==> config.mk <==
export PLATFORM = ihp-sg13g2
export DESIGN_NAME = imem_fetch
export DESIGN_NICKNAME = d
export VERILOG_FILES = /design/src/rtl/imem_fetch.sv
export SDC_FILE = /design/constraint.sdc
export NUM_CORES = 1
export LEC_CHECK = 0
export BUFFER_PORTS_ARGS = -buffer_cell sg13g2_buf_2
export CORE_ASPECT_RATIO = 1.75
export CORE_MARGIN = 22
export CORE_UTILIZATION = 60
export CTS_CLUSTER_SIZE = 7
export DETAILED_ROUTE_END_ITERATION = 10
export PLACE_DENSITY = 0.9
export SLEW_MARGIN = 40
export SYNTH_ARGS = -nofsm -noshare
export SYNTH_HDL_FRONTEND = slang
export SYNTH_SLANG_ARGS = --single-unit
==> constraint.sdc <==
create_clock -name clk_i -period 9 [get_ports clk_i]
set_clock_uncertainty 0.15 [all_clocks]
set_input_delay 1.8 -clock clk_i [delete_from_list [all_inputs] [get_ports clk_i]]
set_output_delay 1.8 -clock clk_i [all_outputs]
set_load 0.01 [all_outputs]
==> src/rtl/imem_fetch.sv <==
// Instruction-fetch requester for synchronous-read instruction memories.
// Issues one word address per cycle under credit control and queues {pc, inst} for decode.
module imem_fetch #(
    parameter logic [31:0] RESET_PC   = 32'h0000_0000,
    parameter int unsigned FIFO_DEPTH = 2,
    parameter bit          SWAP_BYTES = 1'b1
) (
    input  logic        clk_i,
    input  logic        rst_i,
    output logic [29:0] imem_addr_o,
    input  logic [31:0] imem_inst_i,
    input  logic        redirect_valid_i,
    input  logic [31:0] redirect_pc_i,
    output logic        out_valid_o,
    input  logic        out_ready_i,
    output logic [31:0] out_pc_o,
    output logic [31:0] out_inst_o
);
    localparam int unsigned CW = $clog2(FIFO_DEPTH + 1);
    localparam int unsigned PW = (FIFO_DEPTH > 1) ? $clog2(FIFO_DEPTH) : 1;
    localparam logic [CW:0]   DEPTH_C  = (CW + 1)'(FIFO_DEPTH);
    localparam logic [CW-1:0] CNT_ONE  = CW'(1);
    localparam logic [PW-1:0] PTR_ONE  = PW'(1);
    localparam logic [PW-1:0] PTR_LAST = PW'(FIFO_DEPTH - 1);

    function automatic logic [31:0] swap_word(input logic [31:0] w);
        logic [31:0] r;
        if (SWAP_BYTES) begin
            r = {w[7:0], w[15:8], w[23:16], w[31:24]};
        end else begin
            r = w;
        end
        return r;
    endfunction

    function automatic logic [PW-1:0] ptr_inc(input logic [PW-1:0] p);
        logic [PW-1:0] r;
        if (p == PTR_LAST) begin
            r = {PW{1'b0}};
        end else begin
            r = p + PTR_ONE;
        end
        return r;
    endfunction

    logic [31:0]   pc_q, pc_d;
    logic          infl_q, infl_d;
    logic [31:0]   infl_pc_q, infl_pc_d;
    logic [CW-1:0] count_q, count_d;
    logic [PW-1:0] rd_ptr_q, rd_ptr_d;
    logic [PW-1:0] wr_ptr_q, wr_ptr_d;
    logic [31:0]   fifo_pc_q   [FIFO_DEPTH];
    logic [31:0]   fifo_inst_q [FIFO_DEPTH];

    logic          pop_s;
    logic          push_s;
    logic          issue_s;
    logic [31:0]   issue_pc_s;
    logic [CW:0]   credit_s;

    assign out_valid_o = (count_q != {CW{1'b0}});
    assign out_pc_o    = fifo_pc_q[rd_ptr_q];
    assign out_inst_o  = fifo_inst_q[rd_ptr_q];
    assign imem_addr_o = issue_pc_s[31:2];

    // Issue credit, capture decision and next-state for PC, in-flight tag and queue bookkeeping.
    always_comb begin
        pop_s      = out_valid_o & out_ready_i;
        // The same-cycle pop frees a slot, so full-rate streaming works with two entries.
        credit_s   = {1'b0, count_q} + {{CW{1'b0}}, infl_q} - {{CW{1'b0}}, pop_s};
        issue_pc_s = redirect_valid_i ? (redirect_pc_i & 32'hFFFF_FFFC) : pc_q;
        issue_s    = redirect_valid_i | (credit_s < DEPTH_C);
        push_s     = infl_q & ~redirect_valid_i;

        pc_d      = pc_q;
        infl_d    = issue_s;
        infl_pc_d = infl_pc_q;
        if (issue_s) begin
            pc_d      = issue_pc_s + 32'd4;
            infl_pc_d = issue_pc_s;
        end else begin
            pc_d      = pc_q;
            infl_pc_d = infl_pc_q;
        end

        count_d  = count_q;
        rd_ptr_d = rd_ptr_q;
        wr_ptr_d = wr_ptr_q;
        if (redirect_valid_i) begin
            count_d  = {CW{1'b0}};
            rd_ptr_d = {PW{1'b0}};
            wr_ptr_d = {PW{1'b0}};
        end else begin
            rd_ptr_d = pop_s  ? ptr_inc(rd_ptr_q) : rd_ptr_q;
            wr_ptr_d = push_s ? ptr_inc(wr_ptr_q) : wr_ptr_q;
            case ({push_s, pop_s})
                2'b10:   count_d = count_q + CNT_ONE;
                2'b01:   count_d = count_q - CNT_ONE;
                default: count_d = count_q;
            endcase
        end
    end

    // State registers and queue storage; returned word is captured in the cycle after issue.
    always_ff @(posedge clk_i or posedge rst_i) begin
        if (rst_i) begin
            pc_q      <= RESET_PC;
            infl_q    <= 1'b0;
            infl_pc_q <= 32'h0000_0000;
            count_q   <= {CW{1'b0}};
            rd_ptr_q  <= {PW{1'b0}};
            wr_ptr_q  <= {PW{1'b0}};
            for (int i = 0; i < int'(FIFO_DEPTH); i++) begin
                fifo_pc_q[i]   <= 32'h0000_0000;
                fifo_inst_q[i] <= 32'h0000_0000;
            end
        end else begin
            pc_q      <= pc_d;
            infl_q    <= infl_d;
            infl_pc_q <= infl_pc_d;
            count_q   <= count_d;
            rd_ptr_q  <= rd_ptr_d;
            wr_ptr_q  <= wr_ptr_d;
            if (push_s) begin
                fifo_pc_q[wr_ptr_q]   <= infl_pc_q;
                fifo_inst_q[wr_ptr_q] <= swap_word(imem_inst_i);
            end
        end
    end
endmodule

==> metrics, run 1 <==
status complete, but fails checks; failing checks max-fanout violations; Routed Wire Length between 30000 and 40000 um; diode count 0; number of port buffers about 160; via count approximately 6200; Die Y around 260 um; Worst VDD drop ~1.7 mV; Congestion Overflow GR 0; placed cell area between 15000 and 20000 um2; CTS Buffer Depth 3; Synth Flop Type dfrbpq_1; Setup crit start kind primary input; Hold Buf Count CTS 0; first drt pass iteration count 4; most common cell in the netlist mux2_1; fin. max-slew vios 0; pre-CTS setup slack approximately 4200 ps; clk slew on worst S/H paths about 30 ps; Leak just over 600 nW; post-synth top area share between 50 and 60%; largest family of logic cells by synthesized area multiplexers; yosys warns 1; Simple-Gate Fraction of Synth Area 6.09%; Sum Neg Setup Slack 0 ps; number of global-route vias before repair 6514; cells along the critical path buf_2 -> buf_1 -> buf_1 -> buf_1 -> mux2_1 -> buf_2; CP top delay family buffers and inverters; core area roughly 26000 um2; average vias per placed instance 6.76; Initial Util between 60% and 70%; Seq pwr share a little over half; Logic pwr share between 10% and 20%; I/O pin count 163; Yosys top cell by area dfrbpq_1; Synth Cell Area 16000 um2; CTS resizes 0; CP most frequent cell buf_1; RSZ-0062 raised after global routing no; CTS H-tree depth 5; critical path's slowest cell mux2_1; mux cell area share after synthesis between 20 and 30%; Rel. slew slack 75.4%; #FFs+latches synth between 150 and 200; Syn-to-layout area delta 19.2%; Num CTS Buffers between 40 and 50; Final #Nets a little under 1000; Max Cap Viol 0; chip width between 150 and 200 um; total power divided by cell area around 150 nW/um2; Worst-Margin Slew between 600 and 700 ps; share of cells above drive strength 1 between 20% and 30%; critical path fanouts, max 8; count of cell types in the netlist 30; # setup viols final 0; first-pass GRT wire length ~49000 um; crit-path max cell delay approximately 300 ps; ratio of final minimum period to clock period between 50% and 60%; DRT iter0 DRCs a little under 300; Hold Fails Final Rpt 0; part of the Yosys area used for sequential elements 57.9%; clock power share about a quarter; fmax 0.208 GHz; CP arrival ~2900 ps; Cell Int Power 2.35 mW; Critical Path End Type primary output; DIE AREA 43500 um2; initial antenna violation count 0; Post-Synthesis Cells slightly below 700; Antenna Nets Post-Route 0; # Taps 0; row cnt 56; gr usage total around a tenth; max-fanout violation count 1; Worst Hold Class flip-flop to flip-flop; TritonCTS clock tree done; switching share of power between 20% and 30%; XOR/XNOR share of the synthesized area 2.72%; post-CTS setup buffers 0; # DRC 0; CP bufs+invs 5; CTS Root Cell buf_8; Synth area leaders dfrbpq_1 58%, mux2_1 27%, xnor2_1 2.5%, a21oi_1 2.2%, nor2_1 1.7%; synth cell count leaders 234 x mux2_1, 189 x dfrbpq_1, 39 x a21oi_1, 38 x nor2_1; Critical Path RT between 7000 and 8000 ps; drt wl/cell ~34 um; post-detail-place hpwl 24500 um; post-synthesis compound-gate area fraction approximately 2.9%; final setup margin 4190 ps; switching power about 0.6 mW; syn_area_per_cell approximately 24 um2; CP Class primary input to primary output; Clock Latency Late Sink about 370 ps; largest net degree at the start of global routing 17; RD Place Congestion between 0.5 and 0.6; fin crit period ~4800 ps; CTS sink cnt 189; Final Cell Area 19100 um2
[per-stage QoR]
stage	std cells	util, %	total power [mW]	hold WS, ps
detailed placement	870	67.4	2.17	135
global route	922	73.3	3.06	165
global placement	870	67.4	2.13	128
CTS	922	73.3	2.96	144
floorplan	680	-	1.96	112
finish	922	73.3	2.95	148
[cells by family (layout without fill, tap and decap cells)]
group	after synthesis	count (layout)
and+or+nand+nor	108	108
xor gates and xnor gates	30	30
AOI/OAI and AO/OA	50	50
buffers and inverters	65	307
DFF	189	189
muxes	236	236
other	1	2
[power by group through the flow]
stage	clock network (mW)	logic [mW]	registers, mW
floorplan	0	0.365	1.59
global placement	0	0.532	1.60
detailed placement	0	0.552	1.62
CTS	0.791	0.559	1.61
global route	0.831	0.599	1.64
finish	0.787	0.551	1.61
[worst paths after layout]
path	start	slack (ps)	end	depth (start not counted)
worst max-delay path	redirect_valid_i	4190	imem_addr_o[20]	6
worst min-delay path	pc_q[4]	150	pc_q[4]	2
worst max register to register	infl_q	6570	fifo_pc_q[48]	7
worst min register to register	pc_q[4]	150	pc_q[4]	2
max in group asynchronous	rst_i	6040	pc_q[13]	6
min in group asynchronous	rst_i	1630	fifo_inst_q[21]	2
[state kept, by name, indices dropped and copies added (netlist names)]
register and count:
count_q 2, fifo_inst_q 64, fifo_pc_q 60, infl_pc_q 30
infl_q 1, pc_q 30, rd_ptr_q 1, wr_ptr_q 1
[layout by cell type, fill, tap and decap left out, types with 6 or more instances in the layout]
master | synthesis | layout
dfrbpq_1 | 189 | 189
nor2b_1 | 6 | 6
buf_16 | 0 | 16
a21oi_1 | 39 | 39
inv_1 | 13 | 16
o21ai_1 | 9 | 9
mux2_1 | 234 | 234
nor2_1 | 38 | 38
nor3_1 | 10 | 10
nand3_1 | 9 | 9
buf_1 | 18 | 84
buf_2 | 27 | 158
xnor2_1 | 27 | 27
buf_8 | 3 | 33
nand2_1 | 17 | 17
[worst min-delay path, stage by stage, from the launching register on]
cell and delay, ps:
dfrbpq_1 180, nand2_1 40, o21ai_1 40
[routing by layer]
layer	wire [um]	track usage (%)	part of all wire (%)	vias to the layer above
Metal3	13900	14.8	44	162
Metal4	988	0.421	3.1	0
Metal5	0	0	0	-
Metal1	-	-	-	3024
Metal2	16800	25.4	53	3051
[area by class of cell]
class                           instances  area [um2]
Sequential cell                       189        9260
Fill cell                             984        6950
Multi-Input combinational cell        424        6150
Timing Repair Buffer                  242        2040
Clock buffer                           49        1500
Inverter                               13        70.8
Clock inverter                          3        16.3
Tie cell                                2        14.5
No activity file was read; power rests on OpenSTA's default activity.
==> run 2, diff against run 1 <==
--- a/config.mk
+++ b/config.mk
@@ -8,10 +8,10 @@
 export BUFFER_PORTS_ARGS = -buffer_cell sg13g2_buf_2
 export CORE_ASPECT_RATIO = 1.75
 export CORE_MARGIN = 22
-export CORE_UTILIZATION = 60
+export CORE_UTILIZATION = 51
 export CTS_CLUSTER_SIZE = 7
 export DETAILED_ROUTE_END_ITERATION = 10
-export PLACE_DENSITY = 0.9
+export PLACE_DENSITY = 0.81
 export SLEW_MARGIN = 40
 export SYNTH_ARGS = -nofsm -noshare
 export SYNTH_HDL_FRONTEND = slang
==> constraint.sdc (replaced) <==
create_clock -name clk_i -period 4.1 [get_ports clk_i]
set_clock_uncertainty 0.15 [all_clocks]
set_input_delay 0.82 -clock clk_i [delete_from_list [all_inputs] [get_ports clk_i]]
set_output_delay 0.82 -clock clk_i [all_outputs]
set_load 0.01 [all_outputs]
==> metrics, run 2 (synthesis results as in run 1) <==
failing checks max-fanout violations; Congestion Overflow GR 0 (unchanged); Metal3 Wirelength 13100 um (-5.8%); critical path fanouts, max 8 (unchanged); DIE AREA 49500 um2 (+14%); switching power 1.27 mW (+110%); status complete, but fails checks; placed cell area 17600 um2 (+0.17%); post-CTS setup buffers 0 (unchanged); clock power share 26.7% (about the same); TritonCTS clock tree done; Final Cell Area 19100 um2 (+0.15%); Critical Path RT 3130 ps (-3920 ps); RSZ-0062 raised after global routing no; drt wl/cell 31.9 um (-7.2%); Setup crit start kind primary input; # setup viols final 0 (unchanged); Worst-Margin Slew 825 ps (+208 ps); hold wc startpoint fifo_pc_q[2]; Hold Buf Count CTS 0 (unchanged); row cnt 61 (+8.9%); post-detail-place hpwl 22900 um (-6.3%); Antenna Nets Post-Route 0 (unchanged); RD Place Congestion 0.552 (-6.8%); core area 30800 um2 (+18%); Rel. slew slack 67.1% (-8.3 points); Initial Util 52.0% (-9.5 points); total power divided by cell area 336 nW/um2 (+120%); fmax about 0.32 GHz; Max Cap Viol 0 (unchanged); gr usage total 8.12% (-1.7 points); fin crit period between 3000 and 4000 ps; CP arrival 2120 ps (-740 ps); wire length on Metal2 16100 um (-4.4%); Hold Fails Final Rpt 0 (unchanged); CTS Root Cell buf_8; fin. max-slew vios 0 (unchanged); CTS H-tree depth 5 (unchanged); # DRC 0 (unchanged); number of global-route vias before repair 6212 (-4.6%); largest net degree at the start of global routing 17 (unchanged); Die Y 278 um (+7.0%); CTS sink cnt 189 (unchanged); Reg-to-Reg Start infl_q; Core Util, Final 62.0% (-11 points); Logic pwr share 18.5% (-0.2 points); first drt pass iteration count 4 (unchanged); Cell Int Power 5.15 mW (+120%); initial antenna violation count 0 (unchanged); Leak 877 nW (+45%); number of port buffers 158 (unchanged); Final #Nets 992 (+0.30%); Worst Hold Class flip-flop to flip-flop; clk slew on worst S/H paths 30 ps (about the same); Sum Neg Setup Slack 0 ps (unchanged); CTS resizes 0 (unchanged); max-fanout violation count 1 (unchanged); chip width 178 um (+6.2%); Top Metal Used Metal4; flop2flop setup slack 2140 ps (-4430 ps); Num CTS Buffers 49 (unchanged); most common cell after layout, fill and taps aside mux2_1; DRT iter0 DRCs 220 (-25%); CP Class primary input to primary output; I/O pin count 163 (unchanged); switching share of power 19.8% (-0.70 points); Clock Latency Late Sink 370 ps (about the same); Syn-to-layout area delta 19.4%; Seq pwr share 54.9% (+0.2 points); via count 5696 (-8.7%); ratio of final minimum period to clock period around three quarters; Worst Setup SP redirect_valid_i; max FFs per register 64 (unchanged); CTS Buffer Depth 3 (unchanged); WL Metal4 364 um (-63%); Critical Path End Type primary output; first-pass GRT wire length 45100 um (-7.9%); Worst VDD drop 3.73 mV (+120%); share of cells above drive strength 1 23.5% (+0.36 points); # Taps 0 (unchanged); Largest regs fifo_inst_q x64, fifo_pc_q x60; Biggest register fifo_inst_q; diode count 0 (unchanged); average vias per placed instance 6.16 (-9.0%); most frequent cells in the layout 234 x mux2_1, 189 x dfrbpq_1, 161 x buf_2; Routed Wire Length 29500 um (-6.9%)
run 2: cell count changes in the layout (fill, tap and decap cells not counted), sizes merged:
cell / delta
buf: +3
run 2: layout make-up:
| type | instances | area [um2] |
|---|---|---|
| fill | 1481 | 11700 |
| sequential | 189 | 9260 |
| multi-input combinational | 424 | 6150 |
| timing repair buffer | 245 | 2070 |
| clock buffer | 49 | 1500 |
| inverter | 13 | 72.6 |
| clock inverter | 3 | 16.3 |
| tie | 2 | 14.5 |
run 2: stage by stage:
| step | setup WS [ps] | hold slack (ps) | std cells | total power [mW] |
|---|---|---|---|---|
| 2_1_floorplan | 1290 | 112 | 680 | 4.27 |
| 3_3_place_gp | 965 | 124 | 873 | 4.70 |
| 3_5_place_dp | 939 | 130 | 873 | 4.75 |
| 4_1_cts | 1020 | 138 | 925 | 6.48 |
| 5_1_grt | 920 | 155 | 925 | 6.68 |
| 6_report | 1010 | 137 | 925 | 6.42 |
run 2: worst paths after layout:
kind                       depth (start not counted)               to
max                                                7  imem_addr_o[24]
min                                                2     fifo_pc_q[2]
min reg2reg                                        2     fifo_pc_q[2]
max in group asynchronous                          6         pc_q[19]
max reg2reg                                        5    fifo_pc_q[50]
min in group asynchronous                          2  fifo_inst_q[63]
run 2: per-layer routing:
layer / track usage (%) / vias up
Metal1: - / 3013
Metal2: 21.0 / 2629
Metal3: 12.4 / 54
Metal4: 0 / 0
Metal5: 0 / -
run 2: critical path: stages:
cell	delay, ps
buf_2	110
buf_1	200
buf_1	160
buf_1	200
buf_1	220
mux2_1	280
buf_2	120
run 2: power by group through the flow:
| stage | logic [mW] | clock network, mW | registers (mW) |
|---|---|---|---|
| after global placement | 1.18 | 0 | 3.52 |
| after CTS | 1.22 | 1.73 | 3.53 |
| final | 1.19 | 1.71 | 3.52 |
| after detailed placement | 1.21 | 0 | 3.54 |
| after floorplan | 0.801 | 0 | 3.47 |
| after global routing | 1.31 | 1.80 | 3.57 |
==> run 3, diff against run 2 <==
--- a/config.mk
+++ b/config.mk
@@ -8,10 +8,10 @@
 export BUFFER_PORTS_ARGS = -buffer_cell sg13g2_buf_2
 export CORE_ASPECT_RATIO = 1.75
 export CORE_MARGIN = 22
-export CORE_UTILIZATION = 51
+export CORE_UTILIZATION = 56
 export CTS_CLUSTER_SIZE = 7
 export DETAILED_ROUTE_END_ITERATION = 10
-export PLACE_DENSITY = 0.81
+export PLACE_DENSITY = 0.85
 export SLEW_MARGIN = 40
 export SYNTH_ARGS = -nofsm -noshare
 export SYNTH_HDL_FRONTEND = slang
==> constraint.sdc (replaced) <==
create_clock -name clk_i -period 2.9 [get_ports clk_i]
set_clock_uncertainty 0.15 [all_clocks]
set_input_delay 0.58 -clock clk_i [delete_from_list [all_inputs] [get_ports clk_i]]
set_output_delay 0.58 -clock clk_i [all_outputs]
set_load 0.01 [all_outputs]
==> metrics, run 3 (synthesis results as in run 1) <==
status complete, but fails checks; failing checks max-fanout violations; row cnt 58 (-4.9%); Max Cap Viol 0 (unchanged); core area 28000 um2 (-9.0%); final setup margin 436 ps (-578 ps); Top Metal Used Metal5; first drt pass iteration count 5 (+1); Rel. slew slack 82.1% (+15 points); Antenna Nets Post-Route 0 (unchanged); clk slew on worst S/H paths 30 ps (about the same); Hold Crit Depth 2 (unchanged); CP Class primary input to primary output; fmax roughly 0.41 GHz; post-CTS setup buffers 0 (unchanged); DIE AREA 46000 um2 (-7.2%); DRT iter0 DRCs 309 (+40%); Filler cells 1177 (-21%); Initial Util 57.1% (+5.2 points); post-detail-place hpwl 23900 um (+4.2%); flop2flop setup slack 1120 ps (-1020 ps); total power 9.13 mW (+42%); Congestion Overflow GR 0 (unchanged); diode count 0 (unchanged); worst r2r path cells 7 (+2); RD Place Congestion 0.548 (-0.60%); Worst VDD drop 5.14 mV (+38%); Sum Neg Setup Slack 0 ps (unchanged); CP most frequent cell buf_1; number of port buffers 158 (unchanged); CTS Root Cell buf_8; CTS sink cnt 189 (unchanged); via count 6053 (+6.3%); average vias per placed instance 6.52 (+5.8%); Biggest register fifo_inst_q; CP arrival 1730 ps (-390 ps); fin crit period between 2000 and 2500 ps; ratio of final minimum period to clock period ~85%; chip width 172 um (-3.4%); reg-to-reg endpoint infl_pc_q[6]; hold wc startpoint fifo_pc_q[2]; pre-CTS setup slack 436 ps (-503 ps); Num CTS Buffers 49 (unchanged); fin. max-slew vios 0 (unchanged); cells along the critical path buf_2 -> buf_1 -> buf_1 -> buf_1 -> nor2b_1 -> a21oi_1 -> inv_1 -> buf_2; # setup viols final 0 (unchanged); Die Y 268 um (-3.8%); crit-path max cell delay 200 ps (-80 ps); initial antenna violation count 0 (unchanged); I/O pin count 163 (unchanged); TritonCTS clock tree done; critical path fanouts, max 8 (unchanged); total power divided by cell area 478 nW/um2 (+42%); Largest regs fifo_inst_q x64, fifo_pc_q x60; critical path's slowest cell buf_1; Hold Buf Count CTS 0 (unchanged); Final #Nets 996 (+0.40%); Multi-input gate area 6150 um2 (unchanged); Leak 721 nW (-18%); max-fanout violation count 1 (unchanged); max FFs per register 64 (unchanged); Metal3 Wirelength 13400 um (+3.0%); Setup crit start kind primary input; wire length on Metal2 16600 um (+3.3%); CTS H-tree depth 5 (unchanged); CTS Buffer Depth 3 (unchanged); WL Metal4 839 um (+130%); # DRC 0 (unchanged); Clock Latency Late Sink 370 ps (about the same); Worst Hold Class flip-flop to flip-flop; Routed Wire Length 30900 um (+4.9%); Reg area 9260 um2 (unchanged); first-pass GRT wire length 47000 um (+4.1%); number of global-route vias before repair 6530 (+5.1%); drt wl/cell 33.3 um (+4.4%); share of cells above drive strength 1 23.5% (about the same); Reg-to-Reg Start infl_q; Worst-Margin Slew 449 ps (-377 ps); gr usage total 9.04% (+0.92 points); CTS resizes 0 (unchanged); largest net degree at the start of global routing 17 (unchanged); RSZ-0062 raised after global routing no; Critical Path End Type primary output; Critical Path RT 2170 ps (-960 ps); Hold Fails Final Rpt 0 (unchanged); Syn-to-layout area delta 19.5%; # Taps 0 (unchanged); WHS Endpoint fifo_pc_q[2]; most common cell after layout, fill and taps aside mux2_1; most frequent cells in the layout 234 x mux2_1, 189 x dfrbpq_1, 162 x buf_2
[run 3: cell types whose count changed in the layout (fill, tap and decap cells not counted)]
cell | before | now
buf_2 | 161 | 162
buf_1 | 84 | 87
[run 3: cell type report]
type                       count  share of cell area, %
inverter                      13                  0.380
clock buffer                  49                   7.87
multi-input combinational    424                   32.2
tie                            2                 0.0759
clock inverter                 3                 0.0854
sequential                   189                   48.4
timing repair buffer         249                   11.0
[run 3: metal layers]
metal   vias up  GRT usage, %
Metal2     2895          23.1
Metal1     3029             -
Metal5        -             0
Metal4        5         0.117
Metal3      124          13.9
[run 3: report_power, final]
part / total [mW] / switching, mW / internal (mW)
sequential: 5.00 / 0.329 / 4.67
combinational: 1.70 / 0.721 / 0.975
clock: 2.44 / 0.801 / 1.64
total: 9.13 / 1.85 / 7.28
[run 3: worst max-delay path by stage]
| stage | start | to | slack [ps] | depth (start not counted) |
|---|---|---|---|---|
| 6_report | redirect_valid_i | imem_addr_o[28] | 440 | 8 |
| 4_1_cts | redirect_valid_i | imem_addr_o[28] | 430 | 8 |
| 3_3_place_gp | redirect_valid_i | pc_q[25] | 460 | 10 |
| 3_5_place_dp | redirect_valid_i | pc_q[31] | 440 | 10 |
| 2_1_floorplan | rst_i | count_q[0] | 330 | 1 |
| 5_1_grt | redirect_valid_i | imem_addr_o[28] | 340 | 8 |
[run 3: critical path, delay by kind of cell]
kind                   cells  cell delay [ps]
buffers and inverters      6              920
AO/OA/AOI/OAI              1              180
AND/OR/NAND/NOR            1               60
[run 3: metrics by stage]
| stage | instance area (um2) | hold slack (ps) | cells | util, % |
|---|---|---|---|---|
| 2_1_floorplan | 16000 | 112 | 680 | - |
| 3_3_place_gp | 17600 | 124 | 877 | 62.9 |
| 3_5_place_dp | 17600 | 131 | 877 | 62.9 |
| 4_1_cts | 19100 | 139 | 929 | 68.3 |
| 5_1_grt | 19100 | 155 | 929 | 68.3 |
| 6_report | 19100 | 139 | 929 | 68.3 |
